### src/rtl/uart_tx.sv
// rtl/uart_tx.sv - UART transmitter: start, LSB-first data, optional parity, 1/2 stop bits
// Bit timing from an internal baud counter on sysclk; line output is registered.
module uart_tx #(
   parameter int SYSCLK    = 100_000_000,
   parameter int BAUD      = 115_200,
   parameter int DATA_BITS = 8,
   parameter int PARITY    = 0,
   parameter int STOP_BITS = 1
) (
   input  logic                 sysclk_in,
   input  logic                 rst_in,
   input  logic                 tx_valid_in,
   input  logic [DATA_BITS-1:0] tx_data_in,
   output logic                 tx_ready_out,
   output logic                 tx_serial_out,
   output logic                 tx_done_out
);
   localparam int CLKS_PER_BIT = SYSCLK / BAUD;
   localparam int CW = $clog2(CLKS_PER_BIT);
   localparam int BW = $clog2(DATA_BITS) + 1;
   localparam logic [CW-1:0] LAST_CNT  = CW'(CLKS_PER_BIT - 1);
   localparam logic [BW-1:0] LAST_BIT  = BW'(DATA_BITS - 1);
   localparam logic          LAST_STOP = (STOP_BITS == 2);

   localparam logic [2:0] S_IDLE   = 3'd0;
   localparam logic [2:0] S_START  = 3'd1;
   localparam logic [2:0] S_DATA   = 3'd2;
   localparam logic [2:0] S_PARITY = 3'd3;
   localparam logic [2:0] S_STOP   = 3'd4;

   logic [2:0]           state;
   logic [CW-1:0]        baud_cnt;
   logic [BW-1:0]        bit_idx;
   logic                 stop_cnt;
   logic [DATA_BITS-1:0] shreg;
   logic                 parity_bit;
   logic                 bit_end;

   assign bit_end = (baud_cnt == LAST_CNT);

   always_ff @(posedge sysclk_in) begin
      if (rst_in) begin
         state         <= S_IDLE;
         baud_cnt      <= '0;
         bit_idx       <= '0;
         stop_cnt      <= 1'b0;
         shreg         <= '0;
         parity_bit    <= 1'b0;
         tx_ready_out  <= 1'b0;
         tx_serial_out <= 1'b1;
         tx_done_out   <= 1'b0;
      end else begin
         tx_done_out <= 1'b0;

         // Line follows the state of the previous cycle, giving the one-edge output delay.
         case (state)
            S_START:  tx_serial_out <= 1'b0;
            S_DATA:   tx_serial_out <= shreg[0];
            S_PARITY: tx_serial_out <= parity_bit;
            default:  tx_serial_out <= 1'b1;
         endcase

         if (state != S_IDLE) begin
            baud_cnt <= bit_end ? '0 : baud_cnt + CW'(1);
         end

         case (state)
            S_IDLE: begin
               baud_cnt <= '0;
               if (tx_valid_in && tx_ready_out) begin
                  shreg        <= tx_data_in;
                  parity_bit   <= (PARITY == 1) ? ~(^tx_data_in) : (^tx_data_in);
                  bit_idx      <= '0;
                  stop_cnt     <= 1'b0;
                  tx_ready_out <= 1'b0;
                  state        <= S_START;
               end else begin
                  tx_ready_out <= 1'b1;
               end
            end
            S_START: begin
               if (bit_end) state <= S_DATA;
            end
            S_DATA: begin
               if (bit_end) begin
                  shreg <= {1'b0, shreg[DATA_BITS-1:1]};
                  if (bit_idx == LAST_BIT) begin
                     bit_idx <= '0;
                     state   <= (PARITY != 0) ? S_PARITY : S_STOP;
                  end else begin
                     bit_idx <= bit_idx + BW'(1);
                  end
               end
            end
            S_PARITY: begin
               if (bit_end) state <= S_STOP;
            end
            S_STOP: begin
               if (bit_end) begin
                  if (stop_cnt == LAST_STOP) begin
                     stop_cnt     <= 1'b0;
                     tx_done_out  <= 1'b1;
                     tx_ready_out <= 1'b1;
                     state        <= S_IDLE;
                  end else begin
                     stop_cnt <= 1'b1;
                  end
               end
            end
            default: state <= S_IDLE;
         endcase
      end
   end
endmodule

### config.mk
export PLATFORM = ihp-sg13g2
export DESIGN_NAME = uart_tx
export DESIGN_NICKNAME = d
export VERILOG_FILES = /design/src/rtl/uart_tx.sv
export SDC_FILE = /design/constraint.sdc
export NUM_CORES = 1
export LEC_CHECK = 0
export BUFFER_PORTS_ARGS = -buffer_cell sg13g2_buf_2
export CAP_MARGIN = 20
export CORE_UTILIZATION = 53
export CTS_CLUSTER_DIAMETER = 60
export DETAILED_ROUTE_END_ITERATION = 16
export PLACE_DENSITY_LB_ADDON = 0.2
export SYNTH_ARGS = -nofsm -noshare
export SYNTH_HDL_FRONTEND = slang
export SYNTH_SLANG_ARGS = --single-unit
### constraint.sdc
create_clock -name sysclk_in -period 1.16 [get_ports sysclk_in]
set_input_delay 0.232 -clock sysclk_in [delete_from_list [all_inputs] [get_ports sysclk_in]]
set_output_delay 0.232 -clock sysclk_in [all_outputs]
set_load 0.02 [all_outputs]
==> results of run 1 <==
## per-layer routing
metal | share of wire | vias to the layer above | wire (um) | GRT usage
Metal4 | 0.051 | 0 | 266 | 0.00642
Metal3 | 0.40 | 42 | 2050 | 0.0915
Metal2 | 0.55 | 614 | 2860 | 0.169
Metal1 | - | 758 | - | -
Metal5 | 0 | - | 0 | 0
## kinds of logic (layout without fill, tap and decap cells)
logic type	count (synthesis)	in the layout	share of synthesized area
xor+xnor	15	15	0.0738
buf+inv	18	60	0.0406
other cells	1	29	0.00246
compound gates	34	34	0.114
flops	29	29	0.482
mux	9	9	0.0554
simple gates	73	73	0.232
## worst min-delay path: stages
cell and delay, ps:
buf_2 70, nand4_1 50, o21ai_1 50
## what timing repair did
action,in CTS,in global routing
setup buffers,2,2
pin swaps,2,6
gates resized for setup,0,6
setup endpoints to repair,6,16
hold endpoints to repair,0,0
## area by class of cell
cell class              count  area [sq um]  area share
flip-flops and latches     29          1430       0.398
multi-input cells         131          1400       0.391
repair buffers             40           352      0.0982
tie cells                  29           210      0.0587
clock buffers               9           131      0.0365
inverters                   8          43.5      0.0122
clock inverters             3          16.3     0.00456
## worst paths after layout
| check | slack (ps) | from | depth (start not counted) | to |
|---|---|---|---|---|
| max | 40 | baud_cnt[1] | 5 | state[1] |
| min | 230 | tx_data_in[7] | 3 | shreg[7] |
| max reg2reg | 40 | baud_cnt[1] | 5 | state[1] |
| min reg2reg | 270 | bit_idx[3] | 2 | bit_idx[3] |
## cells in the final DEF, fill, tap and decap left out, drive strengths merged, types with 3 or more instances in the layout
cell type	count
buf	49
tiehi	29
dfrbpq	29
o21ai	17
nor2	14
a21oi	12
nand2	11
xnor2	11
inv	11
nand3	11
nor2b	10
mux2	9
nand4	5
xor2	4
nor3	4
and4	3
a221oi	3
## power by group
group	internal, mW	switching (mW)	total [mW]
combinational	0.124	0.142	0.266
sequential	1.41	0.0200	1.43
clock	0.291	0.242	0.533
total	1.82	0.404	2.22
## state kept, by name, summed over array words and instances, names as in the netlist
register       count
shreg              8
baud_cnt          10
tx_serial_out      1
parity_bit         1
tx_ready_out       1
bit_idx            4
state              3
tx_done_out        1
==> run metrics, run 1 <==
status finished clean; max incr delay on CP 190 ps; n_diodes 0; top cell type's share of synthesized area 0.482; CP Class flop to flop; CTS Hold Bufs 0; crit-path cells and4_1 -> nand4_1 -> a221oi_1 -> buf_2 -> mux2_1; total die area 12000 sq um; CP Capture Type flop; Final Power 2.22 mW; Hold WC Path Type input port to flop; critical path buffer and inverter count 1; Avg WL per Cell 20.8 um; dominant synthesized flop cell dfrbpq_1; Core Util, Final 0.675; commonest cells in the netlist dfrbpq_1 (29), o21ai_1 (17), nor2_1 (13); Seq/Total Area, Yosys 0.482; Distinct cells, synth 31; Design Area, Final 3580 sq um; worst slack, placed -31.2 ps; Clock transition at path regs 40 ps; FILL cells 282; Final Net Count 259; Synth area leader dfrbpq_1; CTS H-tree lvls 3; largest net degree at the start of global routing 9; port buffer count 13; grt total ovfl 0; Max Slew Vio Count 0; row cnt 19; max-fanout violation count 0; DRT iter0 DRCs 117; Worst-Margin Slew 175 ps; share of cells above drive strength 1 0.137; Synth area leaders dfrbpq_1 (48%), mux2_1 (5.5%), xnor2_1 (5.4%); Ys Warns 1; Post-DP Area 3370 sq um; DR pass1 iterations 4; number of synthesized register bits 29; most instantiated library cell after synthesis dfrbpq_1; Die H 110 um; CTS Sinks 29; via count 1414; initial antenna violation count 0; hpwl dp 4010 um; Static Leak 123 nW; Routed WL 5170 um; DR vias/cell 5.68; CTS tree done; gpl congestion 0.472; placed cell count 233; slowest stage cell, crit path dfrbpq_2; Max IR drop VDD 8.37 mV; All-Layer GR Usage 0.0638; crit path DAT 1220 ps; smallest hold slack 227 ps; maximum clock path buffer count 2; Final Hold Fails 0; WP data required 1250 ps; Worst-Skew Late Latency 210 ps; core area 5310 sq um; Startpoint Class flop; family with the most delay on the worst path simple AND/OR/NAND/NOR gates; Max Cap Violations 0; crit share post-route 0.969; Final Skew 4.19 ps; CP Max Fanout 3; cells after synthesis 179; Root Driver buf_4; synthesized cell area 2950 sq um; RSZ-0062 raised after global routing true; worst setup margin 36.0 ps; TAP cells 0; first-pass GRT wire length 8590 um; relative slew slack 0.930; vias in the first global route 1498; Num CTS Buffers 9; Fin Setup TNS 0 ps; Initial Util 0.556; PD cells 621 nW/um^2; Die X 110 um; minimum clock period after layout 1120 ps; endpoints failing setup 0; Final ANT Viol Nets 0; # IOs 14; Remaining DRCs 0; Max Freq 890 MHz; Post-Syn Area per Cell 16.5 sq um; synth-to-layout area growth 21.5%; post-route insts no fill 249
(Power assumes the default switching activity.)
==> run 2, diff against run 1 <==
CTS_BUF_LIST = sg13g2_buf_8 sg13g2_buf_16   (was unset)
==> run 2 against run 1 <==
  * Final area increased by 2.3%
  * Sequential cell count did not move
  * Worst hold slack improved by 44 ps
  * Power grew 15%
  * Setup slack better by 1.9 ps
  * Combinational power is essentially flat
  * Clock power is 63% higher
  * Count of clock-buffer cells in the layout stayed put
  * Wire length increased by 2.0%
  * First-iteration DRC count fell by 1.7%
  * Clock skew down 1.4 ps
  * Largest cell class unchanged
==> run metrics, run 2 (synthesis results as in run 1) <==
n_diodes 0 (unchanged); port buffer count 13 (unchanged); maximum clock path buffer count 2 (unchanged); Max Cap Violations 0 (unchanged); max-fanout violation count 0 (unchanged); All-Layer GR Usage 0.0658 (+0.00197); max incr delay on CP 190 ps (about the same); total die area 12000 sq um (unchanged); CP Capture Type flop; Routed WL 5280 um (+2.0%); initial antenna violation count 0 (unchanged); gpl congestion 0.472 (unchanged); PD cells 700 nW/um^2 (+13%); first-pass GRT wire length 8700 um (+1.3%); Final Hold Fails 0 (unchanged); # IOs 14 (unchanged); smallest hold slack 270 ps (+43.7 ps); CP Class flop to flop; core area 5310 sq um (unchanged); GR Metal3 Demand/Resource 0.0924 (+0.000891); crit-path cells and4_1 -> nand4_1 -> a221oi_1 -> buf_2 -> mux2_1; Final Skew 2.75 ps (-1.45 ps); relative slew slack 0.921 (-0.00900); DR vias/cell 5.73 (+0.99%); CTS Sinks 29 (unchanged); crit path DAT 1170 ps (-50 ps); Root Driver buf_8; Worst-Margin Slew 198 ps (+22.6 ps); TAP cells 0 (unchanged); Worst-Skew Late Latency 170 ps (-40 ps); Biggest register baud_cnt; grt total ovfl 0 (unchanged); Hold WC Path Type flop to flop; synth-to-layout area growth 24.2%; placed cell count 233 (unchanged); Initial Util 0.556 (unchanged); Max Slew Vio Count 0 (unchanged); Metal2 Resource Use GR 0.179 (+0.0104); CTS H-tree lvls 3 (unchanged); Startpoint Class flop; minimum clock period after layout 1120 ps (-1.90 ps); Die X 110 um (unchanged); Final ANT Viol Nets 0 (unchanged); WP data required 1200 ps (-50 ps); most common cell after layout, fill and taps aside tiehi; crit share post-route 0.967 (-0.00164); Remaining DRCs 0 (unchanged); slowest stage cell, crit path and4_1; Final Net Count 259 (unchanged); endpoints failing setup 0 (unchanged); Die H 110 um (unchanged); top flop regs baud_cnt (10), shreg (8), bit_idx (4); CP Max Fanout 3 (unchanged); DR pass1 iterations 4 (unchanged); Clock transition at path regs 30 ps (about the same); busiest grt layer Metal2; RSZ-0062 raised after global routing true; share of cells above drive strength 1 0.137 (unchanged); family with the most delay on the worst path simple AND/OR/NAND/NOR gates; hpwl dp 4010 um (unchanged); Max IR drop VDD 14.6 mV (+74%); CTS tree done; Avg WL per Cell 21.2 um (+2.0%); CTS Hold Bufs 0 (unchanged); DRT iter0 DRCs 115 (-1.7%); Max Freq 891 MHz (+0.17%); status finished clean; max reg flops 10 (unchanged); largest net degree at the start of global routing 9 (unchanged); via count 1428 (+0.99%); Static Leak 122 nW (-0.62%); Metal4 GRT Util 0.00401 (-0.00241); critical path buffer and inverter count 1 (unchanged); commonest non-fill, non-tap cells in the layout tiehi (29), dfrbpq_1 (25), buf_1 (22), o21ai_1 (17), buf_2 (16); post-route insts no fill 249 (unchanged); row cnt 19 (unchanged); vias in the first global route 1505 (+0.47%); Num CTS Buffers 9 (unchanged)
-- run 2: changes by cell type in the layout (fill, tap and decap cells not counted) --
| cell | before | now |
|---|---|---|
| buf_8 | 2 | 11 |
| buf_4 | 9 | 0 |
-- run 2: area by class of cell --
| type | count | area, sq um |
|---|---|---|
| Clock buffer | 9 | 212 |
| Clock inverter | 3 | 16.3 |
| Fill cell | 271 | 1640 |
| Inverter | 8 | 43.5 |
| Multi-Input combinational cell | 131 | 1400 |
| Sequential cell | 29 | 1430 |
| Tie cell | 29 | 210 |
| Timing Repair Buffer | 40 | 352 |
-- run 2: power by group --
| part | internal [mW] | switching [mW] |
|---|---|---|
| sequential | 1.41 | 0.0197 |
| combinational | 0.124 | 0.142 |
| clock | 0.575 | 0.293 |
| total | 2.11 | 0.455 |
-- run 2: worst min-delay path: cells and delay by family (launching register included) --
family	cells	cell delay, ps
flip-flops	1	170
AO/OA/AOI/OAI	1	30
AND/OR/NAND/NOR	1	30
-- run 2: worst paths after layout --
check              start    endpoint  slack, ps  cells past startpoint
min reg2reg   bit_idx[3]  bit_idx[3]        270                      2
min           bit_idx[3]  bit_idx[3]        270                      2
max reg2reg  baud_cnt[1]    state[1]         40                      5
max          baud_cnt[1]    state[1]         40                      5
-- run 2: timing repair --
| item | CTS | global route |
|---|---|---|
| pin swaps | 2 | 6 |
| setup buffers | 2 | 2 |
| endpoints found under the setup margin | 6 | 15 |
| cloned | 0 | 0 |
| resized for setup | 0 | 6 |
-- run 2: metrics by stage --
| step | total power, mW | setup slack, ps | setup TNS (ps) | utilization | instance area, sq um |
|---|---|---|---|---|---|
| global placement | 1.67 | 57.9 | 0 | 0.634 | 3370 |
| finish | 2.56 | 37.9 | 0 | 0.690 | 3670 |
| floorplan | 1.61 | 49.7 | 0 | - | 3150 |
| detailed placement | 1.68 | -31.2 | -86.8 | 0.634 | 3370 |
| global route | 2.66 | -42.4 | -178 | 0.690 | 3670 |
| CTS | 2.56 | 6.85 | 0 | 0.680 | 3610 |
-- run 2: per-layer routing --
metal	vias up	part of all wire	wire (um)
Metal2	621	0.55	2920
Metal5	-	0.00057	3
Metal3	48	0.40	2090
Metal4	2	0.051	269
Metal1	757	-	-
==> run 3, diff against run 2 <==
CORE_UTILIZATION = 59   (was 53)
clock period = 1.1 ns   (was 1.16 ns; I/O delays follow)
==> run 3 against run 2 <==
  * The run now ends with setup timing unresolved
  * Sequential cell count did not move
  * Final area shrank 0.59%
  * Clock power up 4.1%
  * Setup slack got worse by 41 ps
  * Count of clock-buffer cells in the layout did not move
  * Register-to-register slack lost 40 ps
  * Wire length shrank 10%
  * Worst hold slack got worse by 14 ps
  * Die area decreased by 7.0%
  * Via count down 4.3%
  * Largest power group unchanged
==> run metrics, run 3 (synthesis results as in run 1) <==
status finished, violations left; failing checks setup timing; Die H 106 um (-3.6%); relative slew slack 0.911 (-0.0101); n_diodes 0 (unchanged); Final Net Count 259 (unchanged); # IOs 14 (unchanged); via count 1366 (-4.3%); most common cell after layout, fill and taps aside tiehi; top flop regs baud_cnt (10), shreg (8), bit_idx (4); max reg flops 10 (unchanged); WP data required 1100 ps (-100 ps); Reg area 1420 sq um (-0.38%); DRT iter0 DRCs 105 (-8.7%); minimum clock period after layout 1100 ps (-19.3 ps); synth-to-layout area growth 23.5%; row cnt 18 (-1); Max Slew Vio Count 0 (unchanged); Max Freq 907 MHz (+1.7%); CTS Sinks 29 (unchanged); PD cells 736 nW/um^2 (+5.2%); grt total ovfl 0 (unchanged); share of cells above drive strength 1 0.137 (unchanged); FILL cells 202 (-25%); Startpoint Class flop; smallest hold slack 257 ps (-13.9 ps); core area 4770 sq um (-10%); CP Capture Type flop; Root Driver buf_8; total die area 11200 sq um (-7.0%); Initial Util 0.619 (+0.0630); DR vias/cell 5.49 (-4.3%); multi-input logic area 1410 sq um (+0.26%); Die X 106 um (-3.6%); CTS H-tree lvls 3 (unchanged); Routed WL 4720 um (-10%); Final Hold Fails 0 (unchanged); Remaining DRCs 0 (unchanged); port buffer count 13 (unchanged); hpwl dp 3520 um (-12%); CP Class flop to flop; vias in the first global route 1392 (-7.5%); Final ANT Viol Nets 0 (unchanged); Hold WC Path Type input port to flop; crit path DAT 1100 ps (-70 ps); commonest non-fill, non-tap cells in the layout tiehi (29), dfrbpq_1 (28), buf_1 (20), buf_2 (19), o21ai_1 (17); TAP cells 0 (unchanged); RSZ-0062 raised after global routing true; Static Leak 93.7 nW (-23%); worst setup margin -2.84 ps (-40.7 ps); CTS tree done; Biggest register baud_cnt; CP Max Fanout 4 (+1); Max Cap Violations 0 (unchanged); Clock transition at path regs 20 ps (about the same); first-pass GRT wire length 7700 um (-11%); initial antenna violation count 0 (unchanged); Avg WL per Cell 19.0 um (-10%); DR pass1 iterations 4 (unchanged); crit share post-route 1.00 (+0.0352); Final Skew 2.47 ps (-0.281 ps); Max IR drop VDD 4.78 mV (-67%); Num CTS Buffers 9 (unchanged); Post-DP Area 3360 sq um (-0.11%); max-fanout violation count 0 (unchanged); Worst-Margin Slew 223 ps (+25.3 ps); endpoints failing setup 1 (+1); Design Area, Final 3640 sq um (-0.59%); All-Layer GR Usage 0.0648 (-0.000920); gpl congestion 0.452 (-4.2%); Worst-Skew Late Latency 170 ps (about the same); largest net degree at the start of global routing 9 (unchanged); maximum clock path buffer count 2 (unchanged)
[run 3: worst paths after layout]
kind	from	slack [ps]	to	cells after the start
worst min register to register	bit_idx[3]	280	bit_idx[3]	2
worst max-delay path	baud_cnt[1]	-3	tx_ready_out	5
worst max register to register	baud_cnt[1]	-3	tx_ready_out	5
worst min-delay path	tx_data_in[7]	260	shreg[7]	3
[run 3: per-layer routing]
layer	routed length [um]	vias up	global-route usage
Metal1	-	756	-
Metal2	2600	578	0.158
Metal3	2000	30	0.107
Metal4	112	2	0.000440
Metal5	4	-	0
[run 3: area by class of cell]
class                   instances  area share
tie cells                      29      0.0578
inverters                       8      0.0120
clock buffers                   9      0.0583
multi-input cells             131       0.386
clock inverters                 3     0.00448
flip-flops and latches         29       0.390
repair buffers                 40      0.0911
[run 3: timing repair]
action | in CTS | in global routing
resized for setup | 1 | 6
setup endpoints to repair | 4 | 11
pin swaps | 3 | 6
hold buffers | 0 | 0
hold endpoints to repair | 0 | 0
setup buffers | 3 | 2
[run 3: report_power, final]
part | switching, mW | internal [mW] | total (mW)
clock network | 0.298 | 0.606 | 0.904
logic | 0.146 | 0.124 | 0.270
registers | 0.0211 | 1.49 | 1.51
total | 0.465 | 2.22 | 2.68
[run 3: per-stage QoR]
step	util	cells	setup WS (ps)	setup TNS [ps]	total power, mW
floorplan	-	207	3.88	0	1.69
global placement	0.705	232	12.6	0	1.76
detailed placement	0.705	232	-23.9	-69.8	1.77
CTS	0.758	247	6.74	0	2.69
global route	0.764	249	-58.6	-218	2.78
finish	0.764	249	-2.84	-2.84	2.68
[run 3: critical path, stage by stage, from the launching register on]
cell	delay (ps)
dfrbpq_1	180
and4_1	180
and4_1	200
buf_2	110
o21ai_1	70
a221oi_1	190
